**src/rtl/bresenham_line_pkg.sv**
```systemverilog
// Shared types for the Bresenham line walker: point type, framebuffer size, FSM states.
// Framebuffer size defaults come from `WIDTH / `HEIGHT; clipping is enabled by BRESEN_CLIP_EN.
`ifndef WIDTH
`define WIDTH 640
`endif
`ifndef HEIGHT
`define HEIGHT 480
`endif

package bresenham_line_pkg;

    typedef struct packed {
        logic signed [15:0] x;
        logic signed [15:0] y;
    } point2d_t;

    typedef enum logic [1:0] {
        ST_IDLE = 2'd0,
        ST_DRAW = 2'd1,
        ST_DONE = 2'd2
    } bresen_state_t;

    function automatic logic in_fb(input point2d_t pt, input int w, input int h);
        return (pt.x >= 16'sd0) && (int'(pt.x) < w)
            && (pt.y >= 16'sd0) && (int'(pt.y) < h);
    endfunction

endpackage

```
**src/rtl/bresenham_line_setup.sv**
```systemverilog
// Combinational line setup: deltas, step directions and initial error term.
// Optional clipping (BRESEN_CLIP_EN) lives in the top, not here.
module bresenham_line_setup
    import bresenham_line_pkg::*;
(
    input  point2d_t           p,
    input  point2d_t           q,
    output logic signed [16:0] dx,
    output logic signed [16:0] dy,
    output logic signed [1:0]  sx,
    output logic signed [1:0]  sy,
    output logic signed [17:0] err0
);

    logic signed [16:0] ddx;
    logic signed [16:0] ddy;

    always_comb begin
        ddx  = $signed({q.x[15], q.x}) - $signed({p.x[15], p.x});
        ddy  = $signed({q.y[15], q.y}) - $signed({p.y[15], p.y});
        dx   = ddx[16] ? -ddx : ddx;
        dy   = ddy[16] ? ddy : -ddy;
        sx   = ($signed(p.x) < $signed(q.x)) ? 2'sb01 : 2'sb11;
        sy   = ($signed(p.y) < $signed(q.y)) ? 2'sb01 : 2'sb11;
        err0 = $signed({dx[16], dx}) + $signed({dy[16], dy});
    end

endmodule

```
**src/rtl/bresenham_line.sv**
```systemverilog
// Bresenham line walker: one pixel per handshake from p to q inclusive, then a done pulse.
// Define BRESEN_CLIP_EN to suppress pixel_valid for off-framebuffer pixels.
module bresenham_line
    import bresenham_line_pkg::*;
#(
    parameter int FB_WIDTH  = `WIDTH,
    parameter int FB_HEIGHT = `HEIGHT
) (
    input  logic     clk,
    input  logic     n_rst,
    input  logic     start,
    input  point2d_t p,
    input  point2d_t q,
    output point2d_t pixel,
    output logic     pixel_valid,
    input  logic     pixel_ready,
    output logic     busy,
    output logic     done
);

    bresen_state_t      state;
    point2d_t           end_pt;
    logic signed [16:0] dx_r;
    logic signed [16:0] dy_r;
    logic signed [1:0]  sx_r;
    logic signed [1:0]  sy_r;
    logic signed [17:0] err_r;

    logic signed [16:0] dx0;
    logic signed [16:0] dy0;
    logic signed [1:0]  sx0;
    logic signed [1:0]  sy0;
    logic signed [17:0] err0;

    bresenham_line_setup u_setup (
        .p    (p),
        .q    (q),
        .dx   (dx0),
        .dy   (dy0),
        .sx   (sx0),
        .sy   (sy0),
        .err0 (err0)
    );

    function automatic logic visible(input point2d_t pt);
`ifdef BRESEN_CLIP_EN
        return in_fb(pt, FB_WIDTH, FB_HEIGHT);
`else
        return (pt == pt) || 1'b1;
`endif
    endfunction

    logic signed [18:0] e2;
    logic               step_x;
    logic               step_y;
    logic               advance;
    logic               at_end;
    point2d_t           nxt;
    logic signed [17:0] nerr;

    always_comb begin
        e2      = $signed({err_r, 1'b0});
        step_x  = e2 >= $signed({{2{dy_r[16]}}, dy_r});
        step_y  = e2 <= $signed({{2{dx_r[16]}}, dx_r});
        nxt     = pixel;
        nerr    = err_r;
        if (step_x) begin
            nxt.x = pixel.x + {{14{sx_r[1]}}, sx_r};
            nerr  = nerr + $signed({dy_r[16], dy_r});
        end
        if (step_y) begin
            nxt.y = pixel.y + {{14{sy_r[1]}}, sy_r};
            nerr  = nerr + $signed({dx_r[16], dx_r});
        end
        // Off-screen pixels carry valid=0 and step without waiting for ready
        advance = (state == ST_DRAW) && (pixel_ready || !pixel_valid);
        at_end  = (pixel == end_pt);
    end

    always_ff @(posedge clk or negedge n_rst) begin
        if (!n_rst) begin
            state       <= ST_IDLE;
            end_pt      <= '0;
            dx_r        <= '0;
            dy_r        <= '0;
            sx_r        <= '0;
            sy_r        <= '0;
            err_r       <= '0;
            pixel       <= '0;
            pixel_valid <= 1'b0;
            busy        <= 1'b0;
            done        <= 1'b0;
        end else begin
            unique case (state)
                ST_IDLE: begin
                    done <= 1'b0;
                    if (start) begin
                        end_pt      <= q;
                        dx_r        <= dx0;
                        dy_r        <= dy0;
                        sx_r        <= sx0;
                        sy_r        <= sy0;
                        err_r       <= err0;
                        pixel       <= p;
                        pixel_valid <= visible(p);
                        busy        <= 1'b1;
                        state       <= ST_DRAW;
                    end
                end
                ST_DRAW: begin
                    if (advance) begin
                        if (at_end) begin
                            pixel_valid <= 1'b0;
                            done        <= 1'b1;
                            state       <= ST_DONE;
                        end else begin
                            pixel       <= nxt;
                            err_r       <= nerr;
                            pixel_valid <= visible(nxt);
                        end
                    end
                end
                ST_DONE: begin
                    done  <= 1'b0;
                    busy  <= 1'b0;
                    state <= ST_IDLE;
                end
                default: begin
                    pixel_valid <= 1'b0;
                    done        <= 1'b0;
                    busy        <= 1'b0;
                    state       <= ST_IDLE;
                end
            endcase
        end
    end

endmodule
```
**config.mk**
```make
export PLATFORM = asap7
export DESIGN_NAME = bresenham_line
export DESIGN_NICKNAME = d
export VERILOG_FILES = /design/src/rtl/bresenham_line_pkg.sv /design/src/rtl/bresenham_line_setup.sv /design/src/rtl/bresenham_line.sv
export SDC_FILE = /design/constraint.sdc
export NUM_CORES = 1
export LEC_CHECK = 0
export BUFFER_PORTS_ARGS = -buffer_cell BUFx2_ASAP7_75t_R
export CAP_MARGIN = 20
export CORE_AREA = 1 1 33.8 17.7
export CORNER = WC
export DETAILED_ROUTE_END_ITERATION = 10
export DIE_AREA = 0 0 34.8 18.7
export PLACE_DENSITY_LB_ADDON = 0.3
export SLEW_MARGIN = 0
export SYNTH_ARGS = -nofsm -noshare
export SYNTH_HDL_FRONTEND = slang
export SYNTH_SLANG_ARGS = --single-unit
```
**constraint.sdc**
```tcl
# times in ps, capacitances in fF
create_clock -name clk -period 1398 [get_ports clk]
set_clock_uncertainty 15 [all_clocks]
set_input_delay 139.8 -clock clk [delete_from_list [all_inputs] [get_ports clk]]
set_output_delay 139.8 -clock clk [all_outputs]
set_load 5 [all_outputs]
```
# Yosys cells after proc, flatten, opt, wreduce, memory -nomap -nowiden
# Cells that the tools add are included.
[word_totals] latch_bits=0 out_inout_bits=35 in_bits=68 wordCells=78 ramBits=0 mem_bits_ro=0 register_bits=125 memories=0
[classes] n_lt_le_gt_ge=4 div_mod_pow=0 muxes=28 bitwise=2 shift=0 n_eq_ne=9 add_sub_neg=9 n_mul=0 reduce_logical=13
[op_table] cell="32-bit two-way mux" count=3
[op_table] cell="18-bit two-way mux" count=5
[op_table] cell="32-bit case mux with 2 select lines" count=1
[op_table] cell="18-bit by 17-bit adder with 18-bit output" count=2
[op_table] cell="18-bit case mux with 2 select lines" count=1
[op_table] cell="17-bit two-way mux" count=2
[op_table] cell="17-bit negation" count=2
[op_table] cell="16-bit by 16-bit subtractor with 17-bit output" count=2
[op_table] cell="16-bit adder" count=2
[op_table] cell="32-bit equality test" count=1
[op_table] cell="16-bit less-than comparator" count=2
[op_table] cell="16-bit two-way mux" count=2
[op_table] cell="19-bit by 17-bit >= comparator with 1-bit output" count=1
[op_table] cell="19-bit by 17-bit less-or-equal comparator with 1-bit output" count=1
[op_table] cell="17-bit by 17-bit adder with 18-bit output" count=1
[op_table] cell="2-bit inequality test, second input constant" count=6
[op_table] cell="2-bit two-way mux" count=5
[op_table] cell="5-bit AND reduction" count=2
[op_table] cell="1-bit two-way mux" count=6
[op_table] cell="2-bit AND reduction" count=3
[op_table] cell="3-bit AND reduction" count=2
[op_table] cell="2-bit case mux with 2 select lines" count=1
[op_table] cell="4-bit AND reduction" count=1
[op_table] cell="1-bit case mux with 3 select lines" count=1
[op_table] cell="9 further kinds" count=10

# Longest topological paths before layout
# Gate-level depths: netlist of the first run.
[depth] word_depth=7 mapped_depth=28 mapped_depth_nobuf=27

# Hierarchy
# A second synthesis of the first run with hierarchy kept.
[hier_totals] cells_unflattened=1756 area_unflattened_um2=222.039
[modules_own_cells] module="bresenham_line" instances=1 seq_area_each_um2=47.385 area_per_inst_um2=166.912 cells_per_inst=1278
[modules_own_cells] module="bresenham_line_setup" instances=1 seq_area_each_um2=0.000 area_per_inst_um2=55.127 cells_per_inst=478

# Least setup slack after synthesis of the first run
# Ideal clock, no wire load.
[synth_timing] kind="input -> register" startpoint="input port p[0] (netlist bit)" endpoint="register err_r[17]" path_stages=27 n_path_buf=0 setup_slack_ps=73.3 t_arrival_ps=1275.1 required_ps=1348.4 cell_sequence="INVx1 -> OA31x2 -> OA31x2 -> OA211x2 -> OA211x2 -> OA31x2 -> OA31x2 -> INVx1 -> MAJx2 -> MAJx2 -> FAx1 -> NAND2x1 -> XOR2x2 -> INVx1 -> FAx1 -> INVx1 -> MAJx2 -> MAJx2 -> MAJx2 -> MAJx2 -> AO221x1 -> AO221x1 -> AO222x2 -> AO221x1 -> AND3x1 -> INVx1 -> OA33x2"
[synth_via] elab_chain_cells=6
[synth_rtl] element="start: declaration" line="bresenham_line.sv:12" rtl="input point2d_t p,"
[synth_rtl] element="16-bit by 16-bit subtractor with 17-bit output (*)" line="bresenham_line_setup.sv:20" rtl="ddy = $signed({q.y[15], q.y}) - $signed({p.y[15], p.y});"
[synth_rtl] element="17-bit negation" line="bresenham_line_setup.sv:22" rtl="dy = ddy[16] ? ddy : -ddy;"
[synth_rtl] element="17-bit two-way mux (*)" line="bresenham_line_setup.sv:22"
[synth_rtl] element="named net dy0[1]" line="bresenham_line.sv:30" rtl="logic signed [16:0] dy0;"
[synth_rtl] element="17-bit by 17-bit adder with 18-bit output (*)" line="bresenham_line_setup.sv:25" rtl="err0 = $signed({dx[16], dx}) + $signed({dy[16], dy});"
[synth_rtl] element="18-bit two-way mux (*)" line="bresenham_line.sv:97" rtl="if (start) begin"
[synth_rtl] element="18-bit case mux with 2 select lines (*)" line="bresenham_line.sv:94" rtl="unique case (state)"
[synth_rtl] element="end signal: assignment" line="bresenham_line.sv:103" rtl="err_r <= err0;"
[synth_rtl] element="end signal: assignment" line="bresenham_line.sv:118" rtl="err_r <= nerr;"
[synth_rtl] element="end: declaration" line="bresenham_line.sv:27" rtl="logic signed [17:0] err_r;"
# The timed path passes the listed nets; every way through them passes the cells marked *. The select of a mux whose other input is x is not followed.
# A chain may end at the register's enable or synchronous reset.

# Worst setup path after layout of the first run
[layout_timing] startpoint="input port p[5] (netlist bit)" endpoint="register err_r[17]"
[layout_via] elab_chain_cells=6
[layout_rtl] element="16-bit by 16-bit subtractor with 17-bit output (*)" line="bresenham_line_setup.sv:20"
[layout_rtl] element="17-bit negation" line="bresenham_line_setup.sv:22"
[layout_rtl] element="17-bit two-way mux (*)" line="bresenham_line_setup.sv:22"
[layout_rtl] element="17-bit by 17-bit adder with 18-bit output (*)" line="bresenham_line_setup.sv:25"
[layout_rtl] element="18-bit two-way mux (*)" line="bresenham_line.sv:97"
[layout_rtl] element="18-bit case mux with 2 select lines (*)" line="bresenham_line.sv:94"
# Every way passes the cells marked *; elsewhere a longest branch is shown, timed or not. The select of a mux whose other input is x is not followed.

==> run metrics, run 1 <==
status finished clean; CP max stage delay 66 ps; fraction of registers with async set/reset 100%; Post-CTS Repair Setup Buffers 0; worst-margin pin slew 258 ps; layout cell share with drive strength beyond 1 41.4%; max-cap violations 0; count of cell types in the netlist 45; largest family of logic cells by synthesized area compound AO/OA/AOI/OAI gates; Worst slew margin 19.3%; number of H-tree levels 4; routed vias 17.3k; pin count of the biggest net entering global routing 59; Seq/Total Area, Yosys 21.8%; global-route wire length before repair 8.43 mm; wire per inst 2.82 um; Final Hold Viols 0; FMAX 0.771 GHz; Layout fillers 2,674; vias in the first global route 14.4k; TNS Setup 0 ps; Crit-path slowest cell AO221x1; Post-DRT Antenna Nets 0; routability congestion estimate 0.624; CTS tree done; VDD IR max 1.25 mV; drt total wl 5.73 mm; post-synthesis cell count 1,684; root buffer cell BUFx8; top_reg_cell synth DFFASRHQNx1; Clock Sinks 123; crit path launch p[5]; Post-DP HPWL 4.57 mm; WS Path Type in -> reg; Place WS 7.56 ps; final slew viol count 0; most frequent cells in the layout AO21x1 (160), INVx1 (158), BUFx2 (144); Clock Pin Slew Worst Setup and Hold Paths 19 ps; DP Area 227 um2; final hold slack 34.3 ps; fin crit share 92.8%; DIE WIDTH 34.8 um; synthesized flop and latch total 123; area share of the largest cell type after synthesis 21.8%; simple-gate share of the synthesized area 21.7%; Arrival @ worst endpoint 1354 ps; cts repair resizes 0; Hold WC Path Type in -> async; CP required 1455 ps; cts hold-fix bufs 0; area leader, netlist DFFASRHQNx1; final routed DRC violation total 0; PortBufs 102; Crit path top cell by count MAJx2; Finished Cell Area 233 um2; # setup viols final 0; fin crit period 1297 ps; Yosys warnings 1; ANT cells 0; Mean Syn Cell Area 0.127 um2; initial drt markers 469; row cnt 61; worst r2r src err_r[15]$_DFFE_PN0P_; Via density 8.50; post-synthesis xor/xnor area fraction 16.6%; area of the multi-input gates 152 um2; Mapped Area 214 um2; Setup WS post-layout 101 ps; Clk Latency, worst-skew pair 118 ps; nets@finish 1,950; Synth area leaders DFFASRHQNx1 (22%), XNOR2x2 (10%), AO21x1 (6.6%), XOR2x2 (6.4%), OA21x2 (4.8%); Area Growth Syn to Fin 9.31%; Adder-Cell Fraction of Synth Area 4.58%; register area 46.6 um2; Compound-Gate Fraction of Synth Area 28.4%; Max Buffers Root-to-Sink 2; PwrDens 2780 mW/mm2; RSZ-0062 raised after global routing false; Core Region 539 um2; Starting Density 39.6%; First-pass DRT Iterations 4; remaining global-route overflow 0; Die Ht 18.7 um; Num CTS Buffers 17; gr usage total 10.4%; Pleak 2.56 uW; full die area 651 um2; CP startpoint kind input pin; IO Pins 103; Worst setup EP type register; commonest non-fill, non-tap cell in the layout AO21x1; critical path peak fanout 6
-- per-layer routing --
layer	GRT usage [%]	vias up	wire, um
M6	0	0	1
M5	1.16	2	92
M4	4.48	117	862
M7	0	-	0
M3	16.0	1312	2180
M2	29.7	9762	2590
M1	-	6114	-
-- final cells by class --
class / count / share of cell area (%)
Clock buffer: 24 / 2.68
Clock inverter: 6 / 0.194
Inverter: 158 / 2.96
Multi-Input combinational cell: 1301 / 65.2
Sequential cell: 123 / 20.0
Tap cell: 153 / 1.91
Tie cell: 123 / 2.31
Timing Repair Buffer: 148 / 4.73
-- state kept, by name, summed over array words and instances (netlist names) --
signal and count:
busy 1, done 1, dx_r 16, dy_r 17, end_pt 32, err_r 18
pixel 32, pixel_valid 1, state 2, sx_r 2, sy_r 1
-- worst paths after layout --
| check | end | cells after the start | slack [ps] |
|---|---|---|---|
| min in group clk | end_pt[12]$_DFFE_PN0P_ | 2 | 46 |
| hold / removal | dy_r[14]$_DFFE_PN0P_ | 1 | 34 |
| hold reg to reg | busy$_DFFE_PN0P_ | 2 | 86 |
| max in group asynchronous | sy_r[1]$_DFFE_PN0P_ | 2 | 1111 |
| setup / recovery | err_r[17]$_DFFE_PN0P_ | 27 | 101 |
| setup reg to reg | err_r[16]$_DFFE_PN0P_ | 18 | 263 |
-- synthesized netlist by cell type (9+ instances only) --
master and number:
MAJx2 59, OA22x2 9, AO22x1 18, AND4x1 20, XNOR2x2 134, AO211x2 10
NAND3x1 13, OR2x2 44, OA31x2 16, AND3x1 65, FAx1 10, AOI211x1 10
NOR2x1 71, INVx1 158, AO21x1 160, OR3x1 48, AOI21x1 29, OR4x1 23
OA21x2 101, AND2x2 93, OAI21x1 36, NAND2x1 97, AO32x1 25, AO221x1 24
AOI22x1 15, BUFx2 96, NOR3x1 11, OA211x2 33, XOR2x2 85, DFFASRHQNx1 123
-- logic make-up (layout without fill, tap and decap cells) --
kind of cell / count (synthesis) / after routing
flops: 123 / 123
compound gates: 513 / 513
simple gates: 498 / 498
buf+inv: 259 / 336
other cells: 1 / 123
fa+ha+maj: 69 / 69
xor+xnor: 221 / 221
-- stage by stage --
stage,instances,util [%],total power (uW)
after floorplan,1806,-,479
after global placement,2006,42.1,526
after detailed placement,2006,42.1,529
after CTS,2036,43.3,645
after global routing,2036,43.3,669
final,2036,43.3,648
-- critical path: cells and delay by family --
kind,cells,cell delay (ps)
XOR/XNOR,3,172
adder cells (fa/ha/maj),6,251
AO/OA/AOI/OAI,12,601
AND/OR/NAND/NOR,2,64
buffers and inverters,4,122
-- power by group --
| part | internal (uW) | total (uW) | switching (uW) |
|---|---|---|---|
| Combinational | 221 | 421 | 198 |
| Clock | 74.9 | 115 | 40.4 |
| Sequential | 85.6 | 111 | 25.3 |
Power figures use the tool's default switching activity.
==> run 2: changes to the inputs <==
--- a/config.mk
+++ b/config.mk
@@ -6,13 +6,14 @@
 export NUM_CORES = 1
 export LEC_CHECK = 0
 export BUFFER_PORTS_ARGS = -buffer_cell BUFx2_ASAP7_75t_R
-export CAP_MARGIN = 20
+export CELL_PAD_IN_SITES_DETAIL_PLACEMENT = 1
+export CELL_PAD_IN_SITES_GLOBAL_PLACEMENT = 1
 export CORE_AREA = 1 1 33.8 17.7
 export CORNER = WC
 export DETAILED_ROUTE_END_ITERATION = 10
 export DIE_AREA = 0 0 34.8 18.7
 export PLACE_DENSITY_LB_ADDON = 0.3
-export SLEW_MARGIN = 0
+export SLEW_MARGIN = 20
 export SYNTH_ARGS = -nofsm -noshare
 export SYNTH_HDL_FRONTEND = slang
 export SYNTH_SLANG_ARGS = --single-unit
==> run metrics, run 2 (synthesis gave the netlist of run 1 again) <==
vias in the first global route 15.3k (was 14.4k); root buffer cell BUFx8 (unchanged); Pleak 2.57 uW (was 2.56 uW); CP startpoint kind input pin (unchanged); switching power 272 uW (was 264 uW); IO Pins 103 (unchanged); Worst setup EP type register (unchanged); internal power 384 uW (was 382 uW); final routed DRC violation total 0 (unchanged); Clock power frac 18.3% (was 17.8%); First-pass DRT Iterations 4 (unchanged); fin crit share 93.4% (was 92.8%); Clk Latency, worst-skew pair 121 ps (was 118 ps); routed vias 17.3k (about the same); # setup viols final 0 (unchanged); Core Region 539 um2 (unchanged); nets@finish 1,945 (was 1,950); worst-margin pin slew 230 ps (was 258 ps); initial drt markers 273 (was 469); Worst slew margin 28.0% (was 19.3%); cts repair resizes 0 (unchanged); sequential share of power 16.9% (was 17.2%); Post-CTS Repair Setup Buffers 0 (unchanged); routability congestion estimate 0.613 (was 0.624); Final Hold Viols 0 (unchanged); Max Buffers Root-to-Sink 2 (unchanged); remaining global-route overflow 0 (unchanged); Clock Sinks 123 (unchanged); Post-DP HPWL 4.87 mm (was 4.57 mm); Clock Pin Slew Worst Setup and Hold Paths 19 ps (about the same); most frequent cells in the layout AO21x1 (160), INVx1 (158), XNOR2x2 (134) (was AO21x1 (160), INVx1 (158), BUFx2 (144)); WS Path Type in -> reg (unchanged); Net Sw Frac 41.3% (was 40.7%); Die Ht 18.7 um (unchanged); part of the power in combinational logic 64.9% (was 65.0%); Placed Cells incl. Taps 1,998 (was 2,006); VDD IR max 1.12 mV (was 1.25 mV); CTS tree done (unchanged); Num CTS Buffers 17 (unchanged); gr usage total 11.1% (was 10.4%); PwrDens 2820 mW/mm2 (was 2780 mW/mm2); Hold WC Path Type in -> async (unchanged); row cnt 61 (unchanged); Via density 8.50 (about the same); ANT cells 0 (unchanged); Starting Density 39.6% (unchanged); fin crit period 1305 ps (was 1297 ps); number of H-tree levels 4 (unchanged); Post-DRT Antenna Nets 0 (unchanged); DIE WIDTH 34.8 um (unchanged); status finished clean (unchanged); FMAX 0.766 GHz (was 0.771 GHz); final hold slack 25.9 ps (was 34.3 ps); pin count of the biggest net entering global routing 59 (unchanged); Finished Layout Cells 2,031 (was 2,036); CP required 1458 ps (was 1455 ps); commonest non-fill, non-tap cell in the layout AO21x1 (unchanged); RSZ-0062 raised after global routing false (unchanged); Layout fillers 3,407 (was 2,674); full die area 651 um2 (unchanged); wire per inst 3.03 um (was 2.82 um); Arrival @ worst endpoint 1365 ps (was 1354 ps); PortBufs 102 (unchanged); biggest regs end_pt x32, pixel x32, err_r x18 (unchanged); critical path peak fanout 13 (was 6); max-cap violations 0 (unchanged); drt total wl 6.15 mm (was 5.73 mm); Area Growth Syn to Fin 9.51% (was 9.31%); layout cell share with drive strength beyond 1 41.3% (was 41.4%); final slew viol count 0 (unchanged); cts hold-fix bufs 0 (unchanged); global-route wire length before repair 8.96 mm (was 8.43 mm)
-- run 2: changes by cell type in the layout (fill, tap and decap cells not counted), sizes merged --
cell / delta
BUF: -7
INV: +2
-- run 2: cell type report --
cell class / count / area [um2] / share of cell area (%)
clock buffer: 22 / 6.27 / 2.68
tap: 153 / 4.46 / 1.91
sequential: 123 / 46.6 / 19.9
tie: 123 / 5.38 / 2.30
multi-input combinational: 1301 / 152 / 65.1
clock inverter: 8 / 0.700 / 0.299
timing repair buffer: 143 / 11.2 / 4.80
inverter: 158 / 6.91 / 2.96
-- run 2: layer usage --
metal	global-route usage [%]	vias up	routed length [um]
M6	0.185	0	15
M7	0	-	0
M2	30.5	9936	2770
M5	1.68	10	111
M3	18.4	1101	2460
M4	4.08	123	790
M1	-	6102	-
-- run 2: final timing paths --
path                       slack [ps]                endpoint  cells past startpoint             startpoint
max in group asynchronous        1139     dx_r[5]$_DFFE_PN0P_                      4                  n_rst
min in group clk                   44  end_pt[28]$_DFFE_PN0P_                      2                  q[28]
setup / recovery                   93   err_r[17]$_DFFE_PN0P_                     25                   p[5]
hold reg to reg                    86        busy$_DFFE_PN0P_                      2       busy$_DFFE_PN0P_
setup reg to reg                  279   err_r[16]$_DFFE_PN0P_                     18  err_r[13]$_DFFE_PN0P_
hold / removal                     26    dy_r[13]$_DFFE_PN0P_                      2                  n_rst
-- run 2: power by group through the flow --
stage	logic (uW)	clock network (uW)	registers (uW)
2_1_floorplan	382	0	96.8
3_3_place_gp	418	0	112
3_5_place_dp	422	0	112
4_1_cts	423	122	111
5_1_grt	444	125	113
6_report	427	120	111
-- run 2: through the flow --
| step | setup slack (ps) | TNS [ps] | area [um2] | util, % | power (uW) |
|---|---|---|---|---|---|
| 2_1_floorplan | 73.3 | 0 | 219 | - | 479 |
| 3_3_place_gp | 8.88 | 0 | 226 | 42.0 | 529 |
| 3_5_place_dp | -6.61 | -13.1 | 226 | 42.0 | 534 |
| 4_1_cts | 105 | 0 | 233 | 43.3 | 656 |
| 5_1_grt | 65.7 | 0 | 234 | 43.4 | 681 |
| 6_report | 92.7 | 0 | 234 | 43.4 | 659 |
-- run 2: worst max-delay path, cell delays in order --
cell	delay, ps
BUFx2	30
XNOR2x2	63
AND2x2	36
OA211x2	52
OA211x2	59
OA211x2	64
OA31x2	45
OA31x2	41
INVx1	17
MAJx2	35
MAJx2	40
FAx1	50
BUFx3	65
OA31x2	56
OR5x1	93
AO21x1	54
AND4x1	42
OA221x2	56
AO221x1	61
AO221x1	56
AO222x2	65
AO221x1	46
AND3x1	30
INVx1	22
OA33x2	41
==> run 3: changes to the inputs <==
==> constraint.sdc (replaced) <==
# times in ps, capacitances in fF
create_clock -name clk -period 1337 [get_ports clk]
set_clock_uncertainty 15 [all_clocks]
set_input_delay 133.7 -clock clk [delete_from_list [all_inputs] [get_ports clk]]
set_output_delay 133.7 -clock clk [all_outputs]
set_load 5 [all_outputs]
==> run metrics, run 3 (synthesis gave the netlist of run 1 again) <==
status finished clean (unchanged); Clock Pin Slew Worst Setup and Hold Paths 18 ps (was 19 ps); commonest non-fill, non-tap cell in the layout BUFx2 (was AO21x1); critical path peak fanout 4 (was 13); Worst slew margin 29.0% (was 28.0%); FMAX 0.793 GHz; initial drt markers 361 (was 273); vias in the first global route 15.5k (was 15.3k); fin crit share 94.3%; Area Growth Syn to Fin 10.5% (was 9.51%); worst-margin pin slew 227 ps (was 230 ps); family with the most delay on the worst path compound AO/OA/AOI/OAI gates (unchanged); cts repair resizes 0 (unchanged); DP Area 229 um2 (was 226 um2); wire per inst 2.98 um (was 3.03 um); Max Buffers Root-to-Sink 2 (unchanged); Buf/Inv on CP 5 (was 4); Crit path top cell by count MAJx2; final routed DRC violation total 0 (unchanged); First-pass DRT Iterations 4 (unchanged); max-cap violations 0 (unchanged); cts hold-fix bufs 0 (unchanged); routability congestion estimate 0.598 (was 0.613); gr usage total 11.2% (was 11.1%); CP max stage delay 65 ps (was 93 ps); Starting Density 39.6% (unchanged); # setup viols final 0 (unchanged); Num CTS Buffers 17 (unchanged); Hold WC Path Type in -> reg (was in -> async); Setup WS post-layout 76.7 ps (was 92.7 ps); TNS Setup 0 ps (unchanged); global-route wire length before repair 9.04 mm (was 8.96 mm); Clock Sinks 123 (unchanged); Crit-path slowest cell AO222x2 (was OR5x1); pin count of the biggest net entering global routing 64 (was 59); Clk Latency, worst-skew pair 119 ps (was 121 ps); ANT cells 0 (unchanged); Final Hold Viols 0 (unchanged); Post-DP HPWL 4.90 mm (was 4.87 mm); fin crit period 1260 ps; Post-DRT Antenna Nets 0 (unchanged); nets@finish 1,981 (was 1,945); Post-CTS Repair Setup Buffers 0 (unchanged); Finished Cell Area 236 um2 (was 234 um2); final slew viol count 0 (unchanged); WS Path Type in -> reg (unchanged); Worst setup EP type register (unchanged); number of H-tree levels 4 (unchanged); remaining global-route overflow 0 (unchanged); Pleak 2.60 uW (was 2.57 uW); CP required 1395 ps (was 1458 ps); RSZ-0062 raised after global routing false (unchanged); CP startpoint kind input pin (unchanged); routed vias 17.5k (was 17.3k); layout cell share with drive strength beyond 1 42.3% (was 41.3%); biggest regs end_pt x32, pixel x32, err_r x18 (unchanged); full die area 651 um2 (unchanged); DIE WIDTH 34.8 um (unchanged); Place WS -27.1 ps (was -6.61 ps); PortBufs 102 (unchanged); drt total wl 6.17 mm (was 6.15 mm); Finished Layout Cells 2,066 (was 2,031); Placed Cells incl. Taps 2,035 (was 1,998); Power, Total 690 uW (was 659 uW); Die Ht 18.7 um (unchanged); Arrival @ worst endpoint 1318 ps (was 1365 ps); IO Pins 103 (unchanged); row cnt 61 (unchanged); most frequent cells in the layout BUFx2 (171), AO21x1 (160), INVx1 (158) (was AO21x1 (160), INVx1 (158), XNOR2x2 (134)); Via density 8.47 (was 8.50); VDD IR max 1.30 mV (was 1.12 mV); Core Region 539 um2 (unchanged); root buffer cell BUFx8 (unchanged); PwrDens 2930 mW/mm2 (was 2820 mW/mm2); CTS tree done (unchanged)
run 3: worst paths after layout:
path / endpoint / cells after the start / slack, ps / from
min in group asynchronous: dy_r[13]$_DFFE_PN0P_ / 1 / 43 / n_rst
hold / removal: end_pt[28]$_DFFE_PN0P_ / 2 / 38 / q[28]
setup / recovery: err_r[17]$_DFFE_PN0P_ / 28 / 77 / p[5]
hold reg to reg: pixel[31]$_DFFE_PN0P_ / 1 / 85 / pixel[31]$_DFFE_PN0P_
max in group asynchronous: end_pt[16]$_DFFE_PN0P_ / 2 / 1034 / n_rst
setup reg to reg: err_r[16]$_DFFE_PN0P_ / 18 / 227 / err_r[13]$_DFFE_PN0P_
run 3: routing by layer:
layer  global-route usage, %  routed length (um)
M2                      30.8                2810
M3                      18.9                2500
M4                      3.96                 742
M5                      1.36                 107
M6                         0                   6
M7                         0                   0
run 3: stage by stage:
| step | hold WS [ps] | util (%) |
|---|---|---|
| after floorplan | 78.0 | - |
| after global placement | 81.9 | 42.5 |
| after detailed placement | 84.7 | 42.5 |
| after CTS | 30.2 | 43.7 |
| after global routing | 32.4 | 43.8 |
| final | 38.2 | 43.8 |
run 3: area by class of cell:
| cell class | count | area, um2 |
|---|---|---|
| fill | 3480 | 303 |
| multi-input combinational | 1301 | 152 |
| sequential | 123 | 46.6 |
| timing repair buffer | 179 | 13.4 |
| inverter | 158 | 6.91 |
| clock buffer | 24 | 6.42 |
| tie | 123 | 5.38 |
| tap | 153 | 4.46 |
| clock inverter | 5 | 0.394 |
run 3: where the power goes:
part           total, uW  leakage, uW  internal [uW]  switching [uW]
combinational        450         2.12            234             213
clock                124        0.144           80.5            43.0
sequential           116        0.333           89.4            26.6
